The PDK used here is ASAP7 with modified .lib files: the timing, capacitance and power values were changed, while the .lef, .gds and wire RC files are unchanged. All results below are for the modified .lib, and differ from what the original PDK gives.

$ cat src/rtl/fpu_norm_arb_if.sv
// Bundle of the request, shifter and response signals around the shared
// normalization shifter; the slave modport is the arbiter's view.
interface fpu_norm_arb_if #(
  parameter int TAG_W = 4
);
  logic [1:0]       req_valid;
  logic [1:0]       req_ready;
  logic [48:0]      req0_sum;
  logic [48:0]      req1_sum;
  logic [5:0]       req0_lza;
  logic [5:0]       req1_lza;
  logic [8:0]       req0_exp;
  logic [8:0]       req1_exp;
  logic             req0_sub;
  logic             req1_sub;
  logic [TAG_W-1:0] req0_tag;
  logic [TAG_W-1:0] req1_tag;
  logic [48:0]      sh_sum;
  logic [5:0]       sh_lza;
  logic [8:0]       sh_exp;
  logic             sh_sub;
  logic [47:0]      sh_shifted;
  logic [8:0]       sh_norm_exp;
  logic             sh_ovf;
  logic             sh_unf;
  logic             rsp_valid;
  logic             rsp_ready;
  logic             rsp_src;
  logic [TAG_W-1:0] rsp_tag;
  logic [47:0]      rsp_sum;
  logic [8:0]       rsp_exp;
  logic             rsp_ovf;
  logic             rsp_unf;
  logic             busy;

  modport slave (
    input  req_valid, req0_sum, req1_sum, req0_lza, req1_lza, req0_exp, req1_exp,
           req0_sub, req1_sub, req0_tag, req1_tag,
           sh_shifted, sh_norm_exp, sh_ovf, sh_unf, rsp_ready,
    output req_ready, sh_sum, sh_lza, sh_exp, sh_sub,
           rsp_valid, rsp_src, rsp_tag, rsp_sum, rsp_exp, rsp_ovf, rsp_unf, busy
  );

  modport master (
    output req_valid, req0_sum, req1_sum, req0_lza, req1_lza, req0_exp, req1_exp,
           req0_sub, req1_sub, req0_tag, req1_tag,
           sh_shifted, sh_norm_exp, sh_ovf, sh_unf, rsp_ready,
    input  req_ready, sh_sum, sh_lza, sh_exp, sh_sub,
           rsp_valid, rsp_src, rsp_tag, rsp_sum, rsp_exp, rsp_ovf, rsp_unf, busy
  );
endinterface

$ cat src/rtl/fpu_norm_arb.sv
// Two-port arbiter and two-stage sequencer for the shared FPU normalization shifter.
// Define FPU_NORM_ARB_RR_EN for round-robin arbitration; default is fixed priority to port 0.
module fpu_norm_arb #(
  parameter int TAG_W = 4
) (
  input logic          clk,
  input logic          rst_n,
  fpu_norm_arb_if.slave bus
);

  logic             s1_v_r;
  logic             s1_src_r;
  logic [TAG_W-1:0] s1_tag_r;
  logic [48:0]      sh_sum_r;
  logic [5:0]       sh_lza_r;
  logic [8:0]       sh_exp_r;
  logic             sh_sub_r;
  logic             s2_v_r;
  logic             s2_src_r;
  logic [TAG_W-1:0] s2_tag_r;
  logic [47:0]      rsp_sum_r;
  logic [8:0]       rsp_exp_r;
  logic             rsp_ovf_r;
  logic             rsp_unf_r;

  logic             s1_adv_s;
  logic             s2_adv_s;
  logic [1:0]       grant_s;
  logic             gnt_src_s;
  logic             take_s;
  logic             pref_s;
  logic [48:0]      in_sum_s;
  logic [5:0]       in_lza_s;
  logic [8:0]       in_exp_s;
  logic             in_sub_s;
  logic [TAG_W-1:0] in_tag_s;

  assign s2_adv_s  = ~s2_v_r | bus.rsp_ready;
  assign s1_adv_s  = ~s1_v_r | s2_adv_s;
  assign gnt_src_s = grant_s[1];
  assign take_s    = s1_adv_s & (|grant_s);

`ifdef FPU_NORM_ARB_RR_EN
  logic ptr_r;

  // Preference pointer: after a grant to port i, port ~i is preferred next.
  always_ff @(posedge clk or negedge rst_n) begin
    if (!rst_n) begin
      ptr_r <= 1'b0;
    end else if (take_s) begin
      ptr_r <= ~gnt_src_s;
    end else begin
      ptr_r <= ptr_r;
    end
  end

  assign pref_s = ptr_r;
`else
  assign pref_s = 1'b0;
`endif

  // Grant selection from the valid vector and the current preference.
  always_comb begin
    grant_s = 2'b00;
    case (bus.req_valid)
      2'b01:   grant_s = 2'b01;
      2'b10:   grant_s = 2'b10;
      2'b11:   grant_s = pref_s ? 2'b10 : 2'b01;
      default: grant_s = 2'b00;
    endcase
  end

  // Payload mux for the granted port.
  always_comb begin
    in_sum_s = bus.req0_sum;
    in_lza_s = bus.req0_lza;
    in_exp_s = bus.req0_exp;
    in_sub_s = bus.req0_sub;
    in_tag_s = bus.req0_tag;
    if (gnt_src_s) begin
      in_sum_s = bus.req1_sum;
      in_lza_s = bus.req1_lza;
      in_exp_s = bus.req1_exp;
      in_sub_s = bus.req1_sub;
      in_tag_s = bus.req1_tag;
    end else begin
      in_sum_s = bus.req0_sum;
    end
  end

  // Issue stage: operands here feed the shifter directly.
  always_ff @(posedge clk or negedge rst_n) begin
    if (!rst_n) begin
      s1_v_r   <= 1'b0;
      s1_src_r <= 1'b0;
      s1_tag_r <= '0;
      sh_sum_r <= 49'd0;
      sh_lza_r <= 6'd0;
      sh_exp_r <= 9'd0;
      sh_sub_r <= 1'b0;
    end else if (s1_adv_s) begin
      s1_v_r <= take_s;
      if (take_s) begin
        s1_src_r <= gnt_src_s;
        s1_tag_r <= in_tag_s;
        sh_sum_r <= in_sum_s;
        sh_lza_r <= in_lza_s;
        sh_exp_r <= in_exp_s;
        sh_sub_r <= in_sub_s;
      end
    end
  end

  // Result stage: payload only moves on advance so it holds under back-pressure.
  always_ff @(posedge clk or negedge rst_n) begin
    if (!rst_n) begin
      s2_v_r    <= 1'b0;
      s2_src_r  <= 1'b0;
      s2_tag_r  <= '0;
      rsp_sum_r <= 48'd0;
      rsp_exp_r <= 9'd0;
      rsp_ovf_r <= 1'b0;
      rsp_unf_r <= 1'b0;
    end else if (s2_adv_s) begin
      s2_v_r <= s1_v_r;
      if (s1_v_r) begin
        s2_src_r  <= s1_src_r;
        s2_tag_r  <= s1_tag_r;
        rsp_sum_r <= bus.sh_shifted;
        rsp_exp_r <= bus.sh_norm_exp;
        rsp_ovf_r <= bus.sh_ovf;
        rsp_unf_r <= bus.sh_unf;
      end
    end
  end

  assign bus.req_ready = grant_s & {2{s1_adv_s}};
  assign bus.sh_sum    = sh_sum_r;
  assign bus.sh_lza    = sh_lza_r;
  assign bus.sh_exp    = sh_exp_r;
  assign bus.sh_sub    = sh_sub_r;
  assign bus.rsp_valid = s2_v_r;
  assign bus.rsp_src   = s2_src_r;
  assign bus.rsp_tag   = s2_tag_r;
  assign bus.rsp_sum   = rsp_sum_r;
  assign bus.rsp_exp   = rsp_exp_r;
  assign bus.rsp_ovf   = rsp_ovf_r;
  assign bus.rsp_unf   = rsp_unf_r;
  assign bus.busy      = s1_v_r | s2_v_r;

endmodule

$ cat src/flat_wrapper.sv
// flat-port wrapper written by rule: the top's interface ports become plain ports
module fpu_norm_arb_flat 
#(
  parameter int TAG_W = 4
)
  (clk, rst_n, bus_req_valid, bus_req0_sum, bus_req1_sum, bus_req0_lza, bus_req1_lza, bus_req0_exp, bus_req1_exp, bus_req0_sub, bus_req1_sub, bus_req0_tag, bus_req1_tag, bus_sh_shifted, bus_sh_norm_exp, bus_sh_ovf, bus_sh_unf, bus_rsp_ready, bus_req_ready, bus_sh_sum, bus_sh_lza, bus_sh_exp, bus_sh_sub, bus_rsp_valid, bus_rsp_src, bus_rsp_tag, bus_rsp_sum, bus_rsp_exp, bus_rsp_ovf, bus_rsp_unf, bus_busy);
  fpu_norm_arb_if #(.TAG_W(TAG_W)) bus_i ();
  input logic clk;
  input logic rst_n;
  input wire logic [$bits(bus_i.req_valid)-1:0] bus_req_valid;
  input wire logic [$bits(bus_i.req0_sum)-1:0] bus_req0_sum;
  input wire logic [$bits(bus_i.req1_sum)-1:0] bus_req1_sum;
  input wire logic [$bits(bus_i.req0_lza)-1:0] bus_req0_lza;
  input wire logic [$bits(bus_i.req1_lza)-1:0] bus_req1_lza;
  input wire logic [$bits(bus_i.req0_exp)-1:0] bus_req0_exp;
  input wire logic [$bits(bus_i.req1_exp)-1:0] bus_req1_exp;
  input wire logic [$bits(bus_i.req0_sub)-1:0] bus_req0_sub;
  input wire logic [$bits(bus_i.req1_sub)-1:0] bus_req1_sub;
  input wire logic [$bits(bus_i.req0_tag)-1:0] bus_req0_tag;
  input wire logic [$bits(bus_i.req1_tag)-1:0] bus_req1_tag;
  input wire logic [$bits(bus_i.sh_shifted)-1:0] bus_sh_shifted;
  input wire logic [$bits(bus_i.sh_norm_exp)-1:0] bus_sh_norm_exp;
  input wire logic [$bits(bus_i.sh_ovf)-1:0] bus_sh_ovf;
  input wire logic [$bits(bus_i.sh_unf)-1:0] bus_sh_unf;
  input wire logic [$bits(bus_i.rsp_ready)-1:0] bus_rsp_ready;
  output wire logic [$bits(bus_i.req_ready)-1:0] bus_req_ready;
  output wire logic [$bits(bus_i.sh_sum)-1:0] bus_sh_sum;
  output wire logic [$bits(bus_i.sh_lza)-1:0] bus_sh_lza;
  output wire logic [$bits(bus_i.sh_exp)-1:0] bus_sh_exp;
  output wire logic [$bits(bus_i.sh_sub)-1:0] bus_sh_sub;
  output wire logic [$bits(bus_i.rsp_valid)-1:0] bus_rsp_valid;
  output wire logic [$bits(bus_i.rsp_src)-1:0] bus_rsp_src;
  output wire logic [$bits(bus_i.rsp_tag)-1:0] bus_rsp_tag;
  output wire logic [$bits(bus_i.rsp_sum)-1:0] bus_rsp_sum;
  output wire logic [$bits(bus_i.rsp_exp)-1:0] bus_rsp_exp;
  output wire logic [$bits(bus_i.rsp_ovf)-1:0] bus_rsp_ovf;
  output wire logic [$bits(bus_i.rsp_unf)-1:0] bus_rsp_unf;
  output wire logic [$bits(bus_i.busy)-1:0] bus_busy;
  assign bus_i.req_valid = bus_req_valid;
  assign bus_i.req0_sum = bus_req0_sum;
  assign bus_i.req1_sum = bus_req1_sum;
  assign bus_i.req0_lza = bus_req0_lza;
  assign bus_i.req1_lza = bus_req1_lza;
  assign bus_i.req0_exp = bus_req0_exp;
  assign bus_i.req1_exp = bus_req1_exp;
  assign bus_i.req0_sub = bus_req0_sub;
  assign bus_i.req1_sub = bus_req1_sub;
  assign bus_i.req0_tag = bus_req0_tag;
  assign bus_i.req1_tag = bus_req1_tag;
  assign bus_i.sh_shifted = bus_sh_shifted;
  assign bus_i.sh_norm_exp = bus_sh_norm_exp;
  assign bus_i.sh_ovf = bus_sh_ovf;
  assign bus_i.sh_unf = bus_sh_unf;
  assign bus_i.rsp_ready = bus_rsp_ready;
  assign bus_req_ready = bus_i.req_ready;
  assign bus_sh_sum = bus_i.sh_sum;
  assign bus_sh_lza = bus_i.sh_lza;
  assign bus_sh_exp = bus_i.sh_exp;
  assign bus_sh_sub = bus_i.sh_sub;
  assign bus_rsp_valid = bus_i.rsp_valid;
  assign bus_rsp_src = bus_i.rsp_src;
  assign bus_rsp_tag = bus_i.rsp_tag;
  assign bus_rsp_sum = bus_i.rsp_sum;
  assign bus_rsp_exp = bus_i.rsp_exp;
  assign bus_rsp_ovf = bus_i.rsp_ovf;
  assign bus_rsp_unf = bus_i.rsp_unf;
  assign bus_busy = bus_i.busy;
  fpu_norm_arb #(.TAG_W(TAG_W)) u_core (.clk(clk), .rst_n(rst_n), .bus(bus_i));
endmodule
$ cat config.mk
export PLATFORM = asap7
export DESIGN_NAME = fpu_norm_arb_flat
export DESIGN_NICKNAME = d
export VERILOG_FILES = /design/src/rtl/fpu_norm_arb_if.sv /design/src/rtl/fpu_norm_arb.sv /design/src/flat_wrapper.sv
export SDC_FILE = /design/constraint.sdc
export NUM_CORES = 1
export LEC_CHECK = 0
export BUFFER_PORTS_ARGS = -buffer_cell BUFx2_ASAP7_75t_R
export CORE_ASPECT_RATIO = 0.75
export CORE_MARGIN = 1.2
export CORE_UTILIZATION = 46
export CORNER = TC
export DETAILED_ROUTE_END_ITERATION = 8
export PLACE_DENSITY = 0.86
export SYNTH_ARGS = -nofsm -noshare
export SYNTH_HDL_FRONTEND = slang
export SYNTH_SLANG_ARGS = --single-unit
export TC_NLDM_LIB_FILES = /design/modified/asap7sc7p5t_AO_RVT_TT_nldm_211120.lib /design/modified/asap7sc7p5t_INVBUF_RVT_TT_nldm_220122.lib /design/modified/asap7sc7p5t_OA_RVT_TT_nldm_211120.lib /design/modified/asap7sc7p5t_SIMPLE_RVT_TT_nldm_211120.lib /design/modified/asap7sc7p5t_SEQ_RVT_TT_nldm_220123.lib
export TNS_END_PERCENT = 1
$ cat constraint.sdc
# times in ps, capacitances in fF
create_clock -name clk -period 320 [get_ports clk]
set_input_delay 80 -clock clk [delete_from_list [all_inputs] [get_ports clk]]
set_output_delay 80 -clock clk [all_outputs]
set_load 5 [all_outputs]
$ cat asap7_excerpts/config.mk
# Some lines of asap7/config.mk
# The design's config.mk overrides what is set with ?=.
export DONT_USE_CELLS          = *x1p*_ASAP7* *xp*_ASAP7*
export DONT_USE_CELLS          += SDF* ICG*
export PLACE_DENSITY ?= 0.60
export MIN_ROUTING_LAYER       ?= M2
export MIN_CLK_ROUTING_LAYER   ?= M4
export MAX_ROUTING_LAYER       ?= M7
$ cat asap7_excerpts/tech.lef
# Some lines of asap7/lef/asap7_tech_1x_201209.lef
LAYER M1
  TYPE ROUTING ;
  DIRECTION VERTICAL ;
  PITCH 0.036 ;
  WIDTH 0.018 ;
END M1
LAYER M2
  TYPE ROUTING ;
  DIRECTION HORIZONTAL ;
  WIDTH 0.018 ;
  PITCH 0.045 0.036 ;
END M2
LAYER M3
  TYPE ROUTING ;
  DIRECTION VERTICAL ;
  PITCH 0.036 ;
  WIDTH 0.018 ;
END M3
LAYER M4
  TYPE ROUTING ;
  DIRECTION HORIZONTAL ;
  PITCH 0.048 ;
  WIDTH 0.024 ;
END M4
LAYER M5
  TYPE ROUTING ;
  DIRECTION VERTICAL ;
  PITCH 0.048 ;
  WIDTH 0.024 ;
END M5
LAYER M6
  TYPE ROUTING ;
  DIRECTION HORIZONTAL ;
  PITCH 0.064 ;
  WIDTH 0.032 ;
END M6
LAYER M7
  TYPE ROUTING ;
  DIRECTION VERTICAL ;
  PITCH 0.064 ;
  WIDTH 0.032 ;
  TYPE ROUTING ;
  DIRECTION VERTICAL ;
END M7
# Some lines of asap7/lef/asap7sc7p5t_28_R_1x_220121a.lef
SITE asap7sc7p5t
  CLASS CORE ;
  SIZE 0.054 BY 0.270 ;
END asap7sc7p5t
$ cat asap7_excerpts/setRC.tcl
# Some lines of asap7/setRC.tcl
# kohm/um and fF/um, for estimates until the routed wires are extracted.
set_layer_rc -layer M2 -resistance 4.62311E-02 -capacitance 1.84542E-01
set_layer_rc -layer M3 -resistance 3.63251E-02 -capacitance 1.53955E-01
set_layer_rc -layer M4 -resistance 2.03083E-02 -capacitance 1.89434E-01
set_layer_rc -layer M5 -resistance 1.93005E-02 -capacitance 1.71593E-01
set_layer_rc -layer M6 -resistance 1.18619E-02 -capacitance 1.76146E-01
set_layer_rc -layer M7 -resistance 1.25311E-02 -capacitance 1.47030E-01
set_wire_rc -signal -resistance 3.23151E-02 -capacitance 1.73323E-01
set_wire_rc -clock -resistance 5.13971E-02 -capacitance 1.44549E-01
$ cat asap7_excerpts/modified/cells.lib
/* Modified .lib (not the original ASAP7 values) */
/* An excerpt, not the whole library; the values are the modified ones that the flow read. Cells:
   for some kinds of gate, the type with the most total area after synthesis of run 1. Some cells of
   the worst setup path after layout of run 1 are included. Delay tables are given for some arcs of
   that path, cut to the rows and columns near its slews and loads. Further tables are examples,
   with their first few index points only. All files have the units and conditions of the first.
   Everything else is left out. */
/* /design/modified/asap7sc7p5t_AO_RVT_TT_nldm_211120.lib (modified) */
library (asap7sc7p5t_AO_RVT_TT_nldm_211120) {
  delay_model : table_lookup;
  capacitive_load_unit (1,ff);
  leakage_power_unit : "1pW";
  time_unit : "1ps";
  voltage_unit : "1V";
  input_threshold_pct_fall : 50;
  input_threshold_pct_rise : 50;
  nom_voltage : 0.7;
  output_threshold_pct_fall : 50;
  output_threshold_pct_rise : 50;
  slew_lower_threshold_pct_fall : 10;
  slew_lower_threshold_pct_rise : 10;
  slew_upper_threshold_pct_fall : 90;
  slew_upper_threshold_pct_rise : 90;
  lu_table_template (delay_template_7x7_x1) {
    variable_1 : input_net_transition;
    variable_2 : total_output_net_capacitance;
  }
  cell (AO21x1_ASAP7_75t_R) {
    area : 0.08748;
    leakage_power () {
      value : 133.466;
    }
    pin (Y) {
      direction : output;
      function : "(A1 * A2) + (B)";
      timing () {
        related_pin : "A1";
        timing_sense : positive_unate;
        timing_type : combinational;
        cell_rise (delay_template_7x7_x1) {
          index_1 ("5, 10, 20");
          index_2 ("0.72, 1.44, 2.88");
          values ( \
            "22.5502, 26.9762, 35.0188", \
            "24.0486, 28.4725, 36.5076", \
            "26.8009, 31.2295, 39.281" \
          );
        }
      }
    }
    pin (A1) {
      direction : input;
      capacitance : 0.650549;
    }
    pin (A2) {
      direction : input;
      capacitance : 0.666923;
    }
    pin (B) {
      direction : input;
      capacitance : 0.667762;
    }
  }
}
/* /design/modified/asap7sc7p5t_INVBUF_RVT_TT_nldm_220122.lib (modified) */
library (asap7sc7p5t_INVBUF_RVT_TT_nldm_211120) {
  lu_table_template (delay_template_7x7_x1) {
    variable_1 : input_net_transition;
    variable_2 : total_output_net_capacitance;
  }
  cell (BUFx12f_ASAP7_75t_R) {
    area : 0.26244;
    pin (Y) {
      direction : output;
      function : "A";
      timing () {
        related_pin : "A";
        timing_sense : positive_unate;
        timing_type : combinational;
        cell_fall (delay_template_7x7_x1) {
          index_1 ("10, 20");
          index_2 ("5.76, 11.52");
          values ( \
            "26.8197, 30.3227", \
            "32.0013, 35.4914" \
          );
        }
      }
    }
    pin (A) {
      direction : input;
      capacitance : 2.10859;
    }
  }
  cell (BUFx2_ASAP7_75t_R) {
    area : 0.0729;
    leakage_power () {
      value : 210.096;
    }
    pin (Y) {
      direction : output;
      function : "A";
    }
    pin (A) {
      direction : input;
      capacitance : 0.480851;
    }
  }
  cell (INVx1_ASAP7_75t_R) {
    area : 0.04374;
    leakage_power () {
      value : 65.4833;
    }
    pin (Y) {
      direction : output;
      function : "!A";
      timing () {
        related_pin : "A";
        timing_sense : negative_unate;
        timing_type : combinational;
        cell_rise (delay_template_7x7_x1) {
          index_1 ("5, 10");
          index_2 ("0.72, 1.44");
          values ( \
            "6.63086, 9.4476", \
            "8.35139, 11.1513" \
          );
        }
      }
    }
    pin (A) {
      direction : input;
      capacitance : 0.60133;
    }
  }
}
/* /design/modified/asap7sc7p5t_OA_RVT_TT_nldm_211120.lib (modified) */
library (asap7sc7p5t_OA_RVT_TT_nldm_211120) {
  lu_table_template (delay_template_7x7_x1) {
    variable_1 : input_net_transition;
    variable_2 : total_output_net_capacitance;
  }
  power_lut_template (power_template_7x7_x1) {
    variable_1 : input_transition_time;
    variable_2 : total_output_net_capacitance;
  }
  cell (OA31x2_ASAP7_75t_R) {
    area : 0.2187;
    leakage_power () {
      value : 265.66;
    }
    pin (Y) {
      direction : output;
      function : "(A1 * B1) + (A2 * B1) + (A3 * B1)";
      timing () {
        related_pin : "A1";
        timing_sense : positive_unate;
        timing_type : combinational;
        cell_rise (delay_template_7x7_x1) {
          index_1 ("5, 10, 20");
          index_2 ("1.44, 2.88");
          values ( \
            "29.6544, 33.9498", \
            "31.1832, 35.4705", \
            "34.466, 38.7581" \
          );
        }
      }
      internal_power () {
        related_pin : "B1";
        when : "(!A1 * !A2 * A3)";
        rise_power (power_template_7x7_x1) {
          index_1 ("5, 10, 20");
          index_2 ("1.44, 2.88, 5.76");
          values ( \
            "0.154733, 0.160511, 0.167808", \
            "0.152565, 0.158495, 0.165741", \
            "0.148621, 0.153519, 0.160058" \
          );
        }
      }
    }
    pin (A1) {
      direction : input;
      capacitance : 0.899391;
    }
    pin (A2) {
      direction : input;
      capacitance : 0.904043;
    }
    pin (A3) {
      direction : input;
      capacitance : 1.08491;
    }
    pin (B1) {
      direction : input;
      capacitance : 0.511836;
    }
  }
}
/* /design/modified/asap7sc7p5t_SIMPLE_RVT_TT_nldm_211120.lib (modified) */
library (asap7sc7p5t_SIMPLE_RVT_TT_nldm_211120) {
  lu_table_template (delay_template_7x7_x1) {
    variable_1 : input_net_transition;
    variable_2 : total_output_net_capacitance;
  }
  power_lut_template (power_template_7x7_x1) {
    variable_1 : input_transition_time;
    variable_2 : total_output_net_capacitance;
  }
  cell (AND3x1_ASAP7_75t_R) {
    area : 0.08748;
    leakage_power () {
      value : 88.6688;
    }
    pin (Y) {
      direction : output;
      function : "(A * B * C)";
      internal_power () {
        related_pin : "C";
        rise_power (power_template_7x7_x1) {
          index_1 ("5, 10");
          index_2 ("0.72, 1.44");
          values ( \
            "0.0855733, 0.0893062", \
            "0.0827593, 0.0863211" \
          );
        }
      }
    }
    pin (A) {
      direction : input;
      capacitance : 0.62514;
    }
    pin (B) {
      direction : input;
      capacitance : 0.586196;
    }
    pin (C) {
      direction : input;
      capacitance : 0.585427;
    }
  }
  cell (AND3x4_ASAP7_75t_R) {
    area : 0.20412;
    pin (Y) {
      direction : output;
      function : "(A * B * C)";
      timing () {
        related_pin : "A";
        timing_sense : positive_unate;
        timing_type : combinational;
        cell_fall (delay_template_7x7_x1) {
          index_1 ("20, 40, 80");
          index_2 ("2.88, 5.76");
          values ( \
            "31.6628, 35.4261", \
            "39.4275, 43.174", \
            "51.0825, 55.1669" \
          );
        }
      }
    }
    pin (A) {
      direction : input;
      capacitance : 1.05461;
    }
    pin (B) {
      direction : input;
      capacitance : 1.01001;
    }
    pin (C) {
      direction : input;
      capacitance : 1.04388;
    }
  }
  cell (NAND2x2_ASAP7_75t_R) {
    area : 0.1458;
    leakage_power () {
      value : 228.089;
    }
    pin (Y) {
      direction : output;
      function : "(!A) + (!B)";
      timing () {
        related_pin : "A";
        timing_sense : negative_unate;
        timing_type : combinational;
        cell_rise (delay_template_7x7_x1) {
          index_1 ("5, 10, 20");
          index_2 ("1.44, 2.88");
          values ( \
            "9.99876, 12.9438", \
            "11.6415, 14.5463", \
            "15.1767, 18.1293" \
          );
        }
      }
    }
    pin (A) {
      direction : input;
      capacitance : 1.63374;
    }
    pin (B) {
      direction : input;
      capacitance : 1.73359;
    }
  }
  cell (NOR2x1_ASAP7_75t_R) {
    area : 0.08748;
    leakage_power () {
      value : 94.3722;
    }
    pin (Y) {
      direction : output;
      function : "(!A * !B)";
      timing () {
        related_pin : "A";
        timing_sense : negative_unate;
        timing_type : combinational;
        cell_rise (delay_template_7x7_x1) {
          index_1 ("5, 10, 20");
          index_2 ("0.72, 1.44");
          values ( \
            "10.9205, 14.2217", \
            "12.6897, 16.017", \
            "15.4987, 19.2011" \
          );
        }
      }
    }
    pin (A) {
      direction : input;
      capacitance : 1.07146;
    }
    pin (B) {
      direction : input;
      capacitance : 1.08838;
    }
  }
  cell (OR3x1_ASAP7_75t_R) {
    area : 0.08748;
    leakage_power () {
      value : 95.8229;
    }
    pin (Y) {
      direction : output;
      function : "(A) + (B) + (C)";
    }
    pin (A) {
      direction : input;
      capacitance : 0.656575;
    }
    pin (B) {
      direction : input;
      capacitance : 0.613899;
    }
    pin (C) {
      direction : input;
      capacitance : 0.614216;
    }
  }
  cell (OR3x2_ASAP7_75t_R) {
    area : 0.10206;
    pin (Y) {
      direction : output;
      function : "(A) + (B) + (C)";
      timing () {
        related_pin : "C";
        timing_sense : positive_unate;
        timing_type : combinational;
        cell_fall (delay_template_7x7_x1) {
          index_1 ("20, 40, 80, 160");
          index_2 ("1.44, 2.88, 5.76");
          values ( \
            "35.5183, 39.3843, 45.5494", \
            "39.1356, 42.9934, 49.144", \
            "44.7843, 48.747, 55.096", \
            "53.3086, 57.5446, 64.1753" \
          );
        }
      }
    }
    pin (A) {
      direction : input;
      capacitance : 0.656521;
    }
    pin (B) {
      direction : input;
      capacitance : 0.611734;
    }
    pin (C) {
      direction : input;
      capacitance : 0.644322;
    }
  }
  cell (TIEHIx1_ASAP7_75t_R) {
    area : 0.04374;
    leakage_power () {
      value : 0.824223;
    }
    pin (H) {
      direction : output;
      function : "1";
    }
  }
}
/* /design/modified/asap7sc7p5t_SEQ_RVT_TT_nldm_220123.lib (modified) */
library (asap7sc7p5t_SEQ_RVT_TT_nldm_220123) {
  lu_table_template (delay_template_7x7) {
    variable_1 : input_net_transition;
    variable_2 : total_output_net_capacitance;
  }
  power_lut_template (passive_power_template_7x1) {
    variable_1 : input_transition_time;
  }
  cell (DFFASRHQNx1_ASAP7_75t_R) {
    area : 0.37908;
    leakage_power () {
      value : 259.7;
    }
    pin (QN) {
      direction : output;
      function : "IQN";
      timing () {
        related_pin : "CLK";
        timing_sense : non_unate;
        timing_type : rising_edge;
        cell_fall (delay_template_7x7) {
          index_1 ("20, 40");
          index_2 ("1.44, 2.88");
          values ( \
            "73.3316, 83.8752", \
            "79.903, 90.4497" \
          );
        }
      }
    }
    pin (CLK) {
      direction : input;
      capacitance : 0.421238;
      internal_power () {
        when : "(!D * !RESETN * !SETN * !QN)";
        rise_power (passive_power_template_7x1) {
          index_1 ("5, 10");
          values ( \
            "0.18424, 0.182235" \
          );
        }
      }
    }
    pin (D) {
      direction : input;
      capacitance : 0.511128;
    }
    pin (RESETN) {
      direction : input;
      capacitance : 0.673209;
    }
    pin (SETN) {
      direction : input;
      capacitance : 0.9823;
    }
    ff (IQN,IQNN) {
      clear : "!SETN";
      clocked_on : "CLK";
      next_state : "!D";
      preset : "!RESETN";
    }
  }
}
# results with the modified .lib
* After elaboration in Yosys (flattened, before gate mapping) *
Cells that the tools add are included.

storage, ports and cells
  register bits after elaboration = 136
  input bits = 202
  output and inout port bits = 133
  logic and storage cells = 34

operators by class
  eq/ne operators = 3
  muxes and demuxes = 6
  bitwise operators = 7
  reduce and logical (&&, ||, !) cells = 4

operator list
  operator                                       count
  two-way mux 49 bit                             1
  two-way mux 9 bit                              1
  two-way mux 6 bit                              1
  == test 2 bit, second input constant           2
  two-way mux 4 bit                              1
  one-hot mux 2 bit (2 select lines)             1
  AND reduction 2 bit                            2
  OR reduction 2 bit                             2
  OR 1 bit                                       3
  bitwise AND 2 bit                              1
  == test 2 x 1 -> 1 bit, second input constant  1
  inverter 1 bit                                 2
  bitwise AND 1 bit                              1
  two-way mux 1 bit                              1

* Logic depth before layout (Yosys ltp) *
Gate-level depths: netlist of run 1.

  depth after elaboration = 6
  depth in mapped cells = 6
  gate-level depth less buffers = 3

* Worst setup path before layout of run 1 *
OpenSTA, ideal clock, no wires.

  path type = reg-to-output
  start point = register u_core.s1_v_r
  end point = output port bus_req_ready[0]
  arrival = 248.7 ps
  required time = 240.0 ps
  setup slack = -8.7 ps
  stages on the path, launching flop included = 5
  buffers on the path = 2
  cell sequence = DFFASRHQNx1 -> OR3x1 -> BUFx2 -> BUFx2 -> AND2x2

between the ends
  cells in the longest elaborated chain, start to end = 3

RTL lines
  element                   line                 text
  start: declaration        fpu_norm_arb.sv:11   logic s1_v_r;
  start signal: assignment  fpu_norm_arb.sv:102  s1_v_r <= take_s;
  inverter 1 bit            fpu_norm_arb.sv:39   assign s1_adv_s = ~s1_v_r | s2_adv_s;
  OR 1 bit                  fpu_norm_arb.sv:39
  bitwise AND 2 bit         fpu_norm_arb.sv:137  assign bus.req_ready = grant_s & {2{s1_adv_s}};
  end: declaration          flat_wrapper.sv:26   output wire logic [$bits(bus_i.req_ready)-1:0] bus_req_ready;

No other way between the ends.

* Worst setup path in the final report of run 1 *
  start point = register u_core.s1_v_r
  end point = output port bus_req_ready[1]

Same word-level chain as after synthesis.

* Use of the excerpt's cells after synthesis of run 1 *
cells by type
  library cell                  count  total area (µm²)
  DFFASRHQNx1                   136    51.555
  OA31x2                        69     15.090
  AND3x1                        70     6.124
  AO21x1                        70     6.124
  INVx1                         137    5.992
  OR3x1                         65     5.686
  BUFx2                         62     4.520
  BUFx12f                       7      1.837
  NOR2x1                        2      0.175
  NAND2x2                       1      0.146
  TIEHIx1                       1      0.044
  types not in the excerpt (9)  143    14.580
  all cells                     763    111.872

* Worst setup path after layout of run 1, arc by arc *
Extracted parasitics: loads include the wires, and delays are computed at the effective capacitance, not at the whole load.

start of the path
  path type = reg-to-output
  clock arrival at the launching flip-flop = 128.0 ps

arcs
  library cell  pins     edges       input wire delay (ps)  slew at the input (ps)  load capacitance (fF)  arc delay (ps)  output arrival (ps)
  DFFASRHQNx1   CLK->QN  rise->fall  0.0                    27.0                    2.60                   84.1            212.0
  OR3x2         C->Y     fall->fall  0.2                    42.4                    4.32                   46.0            258.2
  AND3x4        A->Y     fall->fall  1.2                    24.5                    3.26                   33.7            293.0
  BUFx12f       A->Y     fall->fall  0.5                    14.3                    5.99                   28.8            322.4

at the end point
  arrival = 323.8 ps
  required time = 240.0 ps
  setup slack = -83.8 ps

# results with the modified .lib
==> results_dict.tcl, run 1 <==
set metrics [dict create \
    io_pins 335 \
    synth_area_per_cell_sq_um 0.147 \
    rsz0062_at_grt "true" \
    coreArea_sq_um 237 \
    die-width_um 20.4 \
    wire_per_inst_um 2.47 \
    routabilityCongestion 0.582 \
    syn_area_sq_um 112 \
    endpoint_kind "output port" \
    synth_area_leaders "DFFASRHQNx1, OA31x2, OA21x2" \
    min_path_cells 4 \
    h-tree-depth 4 \
    dpl.hpwl_mm 2.36 \
    ys_seq_area_frac 0.461 \
    fmaxAchievable_mhz 2480 \
    placement.io_buffers 334 \
    synth_seq_cells 136 \
    cp.required_ps 240 \
    vias_per_cell 6.97 \
    synth_top_area_share 0.461 \
    power.density_nw_per_um2 8290 \
    route.vias.total 10700 \
    final_cell_mix "BUFx2, BUFx6f, DFFASRHQNx1, TIEHIx1, OA21x2" \
    synth.distinct_cells 20 \
    place_area_sq_um 143 \
    grt_pass1_wl_mm 5.65 \
    fin_setup_tns_ps -1438 \
    violations "negative setup slack" \
    cp.arrival_ps 324 \
    cts_tree "built" \
    clk_pin_slew_ps 27 \
    slew_headroom 0.493 \
    floorplan.die.height_um 15.9 \
    rows 49 \
    clock_latency_ps 128 \
    cts_num_sinks 136 \
    finClkSkew_ps 9.11 \
    timing.hold.ws_ps 19.7 \
    ys.flop_type "DFFASRHQNx1" \
    num_antenna_cells 0 \
    async_flop_share 1.00 \
    mostFrequentLayoutCell "BUFx2" \
    fin_area_sq_um 176 \
    cp_cell_sequence "OR3x2 -> AND3x4 -> BUFx12f" \
    min_period_ps 404 \
    reg2reg_depth 6 \
    route.detailed.drc 0 \
    crit_path_start_kind "register" \
    drt_pre_antenna_iters 4 \
    yosys_warnings 1 \
    slew_viol_final 0 \
    hold_violations 0 \
    dieArea_sq_um 325 \
    maxCapViolations 0 \
    cts_root_buffer "BUFx4" \
    nets 1622 \
    drtIter0Drc 281 \
    status "finished with violations" \
    final.setup.worst_slack_ps -83.8 \
    worst_pin_slew_ps 162 \
    grt_pass1_vias 10500 \
    ant_nets 0 \
    drive_above_1_share 0.604 \
    max_stage_delay_ps 84 \
    grt_max_degree 46 \
    area_growth_pct 57.0 \
    crit_type "register to output port" \
    finalSetupViolCount 133 \
    peakVddDrop_v 0.00316 \
    grt_overflow_total 0 \
    routed_wl_mm 3.78 \
    grt_usage 0.140 \
    numCtsBuffers 17 \
    cp_max_fo 5 \
    synth_cells 763 \
    finalCritPeriodShare 1.26 \
    cts_buffer_depth 2 \
    holdCritPathClass "primary input to register" \
    critPathSlowestCell "DFFASRHQNx1" \
    synth_top_area_cell "DFFASRHQNx1" \
    p_leak_nw 182 \
    start_util 0.472 \
]
[worst paths after layout]
path | start | slack [ps] | endpoint
worst max-delay path | u_core.s1_v_r | -84 | bus_req_ready[1]
worst min-delay path | bus_req1_sum[22] | 20 | u_core.bus.sh_sum[22]
worst max register to register | u_core.s1_v_r | 1 | u_core.bus.sh_sum[40]
worst min register to register | u_core.bus.rsp_sum[16] | 81 | u_core.bus.rsp_sum[16]
max in group asynchronous | rst_n | 217 | u_core.bus.sh_lza[4]
min in group asynchronous | rst_n | 21 | u_core.bus.rsp_tag[3]
[final cells by class]
cell class / count / area (sq um)
Tie cell: 136 / 5.95
Multi-Input combinational cell: 415 / 47.6
Clock buffer: 19 / 4.01
Timing Repair Buffer: 576 / 54.0
Sequential cell: 136 / 51.6
Fill cell: 850 / 61.6
Clock inverter: 13 / 2.95
Inverter: 138 / 6.75
Tap cell: 98 / 2.86
[Yosys cell counts (2+ instances only)]
cell and instances:
OR3x1 65, INVx1 137, BUFx2 62, OA31x2 69, AND3x1 70, AO21x1 70
BUFx6f 2, BUFx12f 7, DFFASRHQNx1 136, OR2x2 2, OA21x2 133, NOR2x1 2
[worst max-delay path, delay by kind of cell (launching register included)]
kind | cells | cell delay, ps
and+or+nand+nor | 2 | 80
DFF | 1 | 84
buffers and inverters | 1 | 29
[state kept, by name, summed over array words and instances (netlist names)]
register / cells
u_core.bus.rsp_unf: 1
u_core.bus.rsp_src: 1
u_core.bus.rsp_ovf: 1
u_core.s1_tag_r: 4
u_core.bus.rsp_tag: 4
u_core.s1_v_r: 1
u_core.s1_src_r: 1
u_core.bus.sh_exp: 9
u_core.bus.rsp_exp: 9
u_core.bus.sh_sub: 1
u_core.bus.rsp_sum: 48
u_core.bus.sh_lza: 6
u_core.bus.rsp_valid: 1
u_core.bus.sh_sum: 49
[metrics by stage]
step	total power (W)	setup slack (ps)	utilization	instances
final	0.00146	-83.8	0.740	1531
after CTS	0.00144	-86.9	0.737	1531
after global routing	0.00150	-97.5	0.740	1531
after detailed placement	0.000925	-11.2	0.602	1296
after global placement	0.000917	-7.28	0.602	1296
after floorplan	0.000796	1.08	-	898
[cell families (layout without fill, tap and decap cells)]
kind of cell,after synthesis,in the layout,share of synthesized area
AOI/OAI and AO/OA,273,273,0.312
DFF,136,136,0.461
buffers and inverters,211,746,0.115
other,1,136,0.000391
and+or+nand+nor,142,142,0.112
[repair_timing]
action	in CTS	in global routing
setup buffers	3	0
setup endpoints to repair	133	166
endpoints found under the hold margin	152	0
cloned	1	0
pin swaps	3	0
hold buffers	199	0
gates resized for setup	418	38
[per-layer routing]
metal  up-vias  track usage  wire length (um)
M1        3743            -                 -
M2        5572        0.263              1050
M3        1113        0.305              1910
M4         244       0.0614               581
M5           2       0.0506               239
M6           2            0                 0
M7           -            0                 0
[report_power, final]
group / switching, W / internal [W]
Clock: 0.000237 / 0.000173
Combinational: 0.000381 / 0.000269
Sequential: 0.0000295 / 0.000366
Total: 0.000647 / 0.000808
Note: power is estimated with default switching activity, not from simulation.
==> run 2: changes to the inputs <==
--- a/config.mk
+++ b/config.mk
@@ -11,6 +11,8 @@
 export CORE_UTILIZATION = 46
 export CORNER = TC
 export DETAILED_ROUTE_END_ITERATION = 8
+export GPL_TIMING_DRIVEN = 0
+export HOLD_SLACK_MARGIN = 5.0
 export PLACE_DENSITY = 0.86
 export SYNTH_ARGS = -nofsm -noshare
 export SYNTH_HDL_FRONTEND = slang
# results with the modified .lib
==> results_dict.tcl, run 2 (synthesis results as in run 1) <==
set metrics [dict create \
    final_cell_mix "BUFx2, BUFx6f, DFFASRHQNx1, TIEHIx1, OA21x2" \
    dieArea_sq_um 325 \
    cp.arrival_ps 326 \
    routed-wl-m4_um 625 \
    slew_headroom 0.443 \
    p_comb_frac 0.458 \
    finalSetupViolCount 240 \
    mostFrequentLayoutCell "BUFx2" \
    clk_pin_slew_ps 25 \
    cts_buffer_depth 2 \
    crit_type "register to output port" \
    route.detailed.drc 0 \
    place_ws_ps -78.6 \
    coreArea_sq_um 237 \
    place_area_sq_um 146 \
    finClkSkew_ps 8.86 \
    status "finished with violations" \
    num_antenna_cells 0 \
    drive_above_1_share 0.606 \
    seq_power_share 0.273 \
    clock_latency_ps 127 \
    m3WireLength_mm 1.87 \
    p_int_w 0.000811 \
    route.vias.total 11000 \
    io_pins 335 \
    numCtsBuffers 17 \
    p_leak_nw 189 \
    cts_tree "built" \
    rsz0062_at_grt "true" \
    fin_area_sq_um 178 \
    violations "negative setup slack" \
    startpoint "u_core.bus.rsp_valid" \
    area_growth_pct 59.0 \
    power.density_nw_per_um2 8110 \
    ant_nets 0 \
    fin_setup_tns_ps -4551 \
    wire_per_inst_um 2.46 \
    largest_reg_flops 49 \
    hold_violations 0 \
    p_clk_frac 0.269 \
    grt_usage 0.140 \
    wl_m2_mm 1.14 \
    final.setup.worst_slack_ps -86.3 \
    vias_per_cell 6.97 \
    cts_root_buffer "BUFx4" \
    regToRegStartpoint "u_core.bus.rsp_valid" \
    swShare 0.438 \
    dpl.hpwl_mm 2.48 \
    routed_wl_mm 3.88 \
    placement.io_buffers 332 \
    grt_pass1_vias 10600 \
    cts_num_sinks 136 \
    start_util 0.472 \
    h-tree-depth 4 \
    nets 1666 \
    floorplan.die.height_um 15.9 \
    slew_viol_final 0 \
    min_period_ps 406 \
    worst_pin_slew_ps 178 \
    grt_overflow_total 0 \
    die-width_um 20.4 \
    maxCapViolations 0 \
    finalCritPeriodShare 1.27 \
    crit_path_start_kind "register" \
    peakVddDrop_v 0.00330 \
    drt_pre_antenna_iters 4 \
    rows 49 \
    drtIter0Drc 230 \
    cp.required_ps 240 \
    endpoint_kind "output port" \
    fmaxAchievable_mhz 2460 \
    routabilityCongestion 0.593 \
    cp_max_fo 3 \
    p_sw_w 0.000631 \
    grt_max_degree 49 \
    grt_pass1_wl_mm 5.69 \
    holdCritPathClass "primary input to async pin" \
]
-- run 2: repair_timing --
item | 4_1_cts | 5_1_grt
setup endpoints to repair | 234 | 263
pin swaps | 2 | 2
setup buffers | 8 | 7
hold buffers | 200 | 0
endpoints found under the hold margin | 173 | 0
resized for setup | 418 | 38
-- run 2: worst paths after layout --
| kind | endpoint | slack, ps | cells after the start |
|---|---|---|---|
| max | bus_req_ready[0] | -86 | 4 |
| min | u_core.bus.rsp_sum[4] | 11 | 3 |
| max reg2reg | u_core.bus.sh_sum[11] | -51 | 7 |
| min reg2reg | u_core.bus.rsp_sum[8] | 82 | 2 |
| max in group asynchronous | u_core.bus.sh_exp[3] | 165 | 4 |
| min in group clk | u_core.bus.rsp_sum[23] | 21 | 4 |
-- run 2: through the flow --
step	total power [W]	utilization	hold WS (ps)	instances
after global routing	0.00148	0.750	9.31	1575
after floorplan	0.000796	-	55.5	898
after CTS	0.00142	0.745	9.37	1569
final	0.00144	0.750	10.5	1575
after global placement	0.000925	0.611	79.2	1328
after detailed placement	0.000933	0.615	79.3	1330
-- run 2: power groups by stage --
stage / Sequential, W / Clock, W / Combinational (W)
after global routing: 0.000396 / 0.000403 / 0.000683
after CTS: 0.000388 / 0.000388 / 0.000644
after detailed placement: 0.000397 / 0 / 0.000536
after floorplan: 0.000394 / 0 / 0.000402
after global placement: 0.000397 / 0 / 0.000528
final: 0.000394 / 0.000388 / 0.000661
-- run 2: cell type report --
cell class | instances | area [sq um]
Tie cell | 136 | 5.95
Tap cell | 98 | 2.86
Timing Repair Buffer | 548 | 50.8
Buffer | 72 | 7.17
Inverter | 138 | 6.52
Clock inverter | 12 | 1.34
Fill cell | 897 | 59.3
Clock buffer | 20 | 4.13
Multi-Input combinational cell | 415 | 47.6
Sequential cell | 136 | 51.6
-- run 2: critical path, cell delays in order (launching register included) --
cell and delay (ps):
DFFASRHQNx1 74, OR3x2 44, BUFx6f 32, AND2x4 21, BUFx12f 27
-- run 2: routing by layer --
| metal | vias to the layer above | part of all wire | global-route usage |
|---|---|---|---|
| M7 | - | 0.0010 | 0.00125 |
| M4 | 235 | 0.16 | 0.0692 |
| M3 | 1170 | 0.48 | 0.295 |
| M2 | 5736 | 0.29 | 0.275 |
| M6 | 2 | 0.00026 | 0 |
| M1 | 3831 | - | - |
| M5 | 6 | 0.059 | 0.0460 |
==> run 3: changes to the inputs <==
--- a/config.mk
+++ b/config.mk
@@ -8,12 +8,12 @@
 export BUFFER_PORTS_ARGS = -buffer_cell BUFx2_ASAP7_75t_R
 export CORE_ASPECT_RATIO = 0.75
 export CORE_MARGIN = 1.2
-export CORE_UTILIZATION = 46
+export CORE_UTILIZATION = 50
 export CORNER = TC
 export DETAILED_ROUTE_END_ITERATION = 8
 export GPL_TIMING_DRIVEN = 0
 export HOLD_SLACK_MARGIN = 5.0
-export PLACE_DENSITY = 0.86
+export PLACE_DENSITY = 0.88
 export SYNTH_ARGS = -nofsm -noshare
 export SYNTH_HDL_FRONTEND = slang
 export SYNTH_SLANG_ARGS = --single-unit
==> constraint.sdc (replaced) <==
# times in ps, capacitances in fF
create_clock -name clk -period 496 [get_ports clk]
set_input_delay 124 -clock clk [delete_from_list [all_inputs] [get_ports clk]]
set_output_delay 124 -clock clk [all_outputs]
set_load 5 [all_outputs]
# results with the modified .lib
==> results_dict.tcl, run 3 (synthesis results as in run 1) <==
set metrics [dict create \
    h-tree-depth 4 \
    cp_max_fo 9 \
    power.density_nw_per_um2 5570 \
    wire_per_inst_um 2.26 \
    clk_pin_slew_ps 28 \
    placed_cells 1326 \
    reg2reg_to "u_core.bus.rsp_sum[14]" \
    mostFrequentLayoutCell "BUFx2" \
    finalSetupViolCount 0 \
    num_antenna_cells 0 \
    finClkSkew_ps 7.39 \
    grt_overflow_total 0 \
    routed_wl_mm 3.07 \
    cts_buffer_depth 2 \
    min_period_ps 477 \
    multi_input_area_sq_um 47.4 \
    drt_pre_antenna_iters 4 \
    timing.hold.ws_ps 28.8 \
    area_growth_pct 35.3 \
    final.setup.worst_slack_ps 18.6 \
    dieArea_sq_um 302 \
    startpoint "u_core.bus.rsp_valid" \
    ant_nets 0 \
    swShare 0.439 \
    hold_violations 0 \
    route.detailed.drc 0 \
    start_util 0.512 \
    wl_m2_um 939 \
    grt_pass1_wl_mm 4.67 \
    numCtsBuffers 17 \
    p_sw_w 0.000370 \
    largest_reg_flops 49 \
    p_comb_frac 0.412 \
    crit_path_start_kind "register" \
    grt_pass1_vias 9027 \
    place_ws_ps -1.90 \
    clock_latency_ps 126 \
    cp.arrival_ps 353 \
    worst_pin_slew_ps 107 \
    p_int_w 0.000473 \
    cts_num_sinks 136 \
    maxCapViolations 0 \
    endpoint_kind "output port" \
    rsz0062_at_grt "false" \
    die-width_um 19.7 \
    cp.required_ps 372 \
    placement.io_buffers 332 \
    drtIter0Drc 250 \
    route.vias.total 9216 \
    ff_latch_area_sq_um 51.6 \
    fmaxAchievable_mhz 2090 \
    p_clk_frac 0.292 \
    coreArea_sq_um 219 \
    slew_headroom 0.665 \
    grt_usage 0.124 \
    regToRegStartpoint "u_core.bus.rsp_valid" \
    io_pins 335 \
    cts_tree "built" \
    vias_per_cell 6.78 \
    reg2reg_depth 6 \
    p_leak_nw 133 \
    peakVddDrop_v 0.00225 \
    dpl.hpwl_mm 2.46 \
    n_fill_cell 1062 \
    routabilityCongestion 0.622 \
    setup.worst_path.end "bus_req_ready[0]" \
    crit_type "register to output port" \
    cts_root_buffer "BUFx4" \
    m3WireLength_mm 1.32 \
    final_cell_mix "BUFx2, INVx1, DFFASRHQNx1, TIEHIx1, OA21x2" \
    rows 47 \
    finalCritPeriodShare 0.962 \
    grt_max_degree 52 \
    fin_cells 1360 \
    seq_power_share 0.296 \
    drive_above_1_share 0.513 \
    routed-wl-m4_um 526 \
    holdCritPathClass "primary input to async pin" \
    floorplan.die.height_um 15.4 \
    nets 1455 \
    top_layer "M5" \
    slew_viol_final 0 \
    status "finished, final reports clean" \
    ff2ff_setup_slack_ps 157 \
]
run 3: cell types whose count changed in the layout (fill, tap and decap cells not counted), moves of 4 or more:
cell / delta
INVx5: +4
INVx2: -34
INVx1: +32
BUFx6f: -135
BUFx2: -53
BUFx3: -22
run 3: critical path, stage by stage, from the launching register on:
cell,delay (ps)
DFFASRHQNx1,73
OR3x2,52
BUFx6f,39
AND2x2,21
BUFx2,41
run 3: area by class of cell:
cell class              instances  area share
flip-flops and latches        136       0.341
multi-input cells             415       0.313
repair buffers                338       0.168
plain buffers                  71      0.0448
inverters                     138      0.0400
tie cells                     136      0.0393
clock buffers                  20      0.0273
well taps                      94      0.0181
clock inverters                12     0.00886
run 3: how the worst min path moves through the flow:
stage                            from                      to  cells after the start
2_1_floorplan         u_core.s1_src_r         u_core.s1_src_r                      2
3_3_place_gp   u_core.bus.rsp_sum[13]  u_core.bus.rsp_sum[13]                      2
3_5_place_dp   u_core.bus.rsp_sum[13]  u_core.bus.rsp_sum[13]                      2
4_1_cts                         rst_n  u_core.bus.rsp_sum[10]                      1
5_1_grt                         rst_n  u_core.bus.rsp_sum[10]                      2
6_report                        rst_n  u_core.bus.rsp_sum[22]                      2
run 3: metrics by stage:
stage | setup TNS, ps | util | total power (W) | cell area (sq um)
6_report | 0 | 0.693 | 0.000843 | 151
3_5_place_dp | -1.90 | 0.666 | 0.000602 | 146
4_1_cts | 0 | 0.693 | 0.000846 | 151
3_3_place_gp | -0.337 | 0.662 | 0.000597 | 145
2_1_floorplan | 0 | - | 0.000513 | 118
5_1_grt | 0 | 0.693 | 0.000874 | 151
run 3: layer usage:
layer  vias up  global-route usage
M1        3409                   -
M2        4716               0.257
M3         859               0.229
M4         232              0.0644
M5           0              0.0638
M6           0                   0
M7           -                   0
run 3: what timing repair did:
item,4_1_cts,5_1_grt
pin swaps,0,0
endpoints found under the hold margin,0,3
gates resized for setup,4,0
hold buffers,0,1
setup endpoints to repair,2,1
setup buffers,3,0
run 3: power groups by stage:
stage          registers [W]  clock network (W)  logic (W)
2_1_floorplan       0.000254                  0   0.000259
3_3_place_gp        0.000256                  0   0.000340
3_5_place_dp        0.000256                  0   0.000346
4_1_cts             0.000250           0.000248   0.000348
5_1_grt             0.000252           0.000259   0.000363
6_report            0.000250           0.000246   0.000348
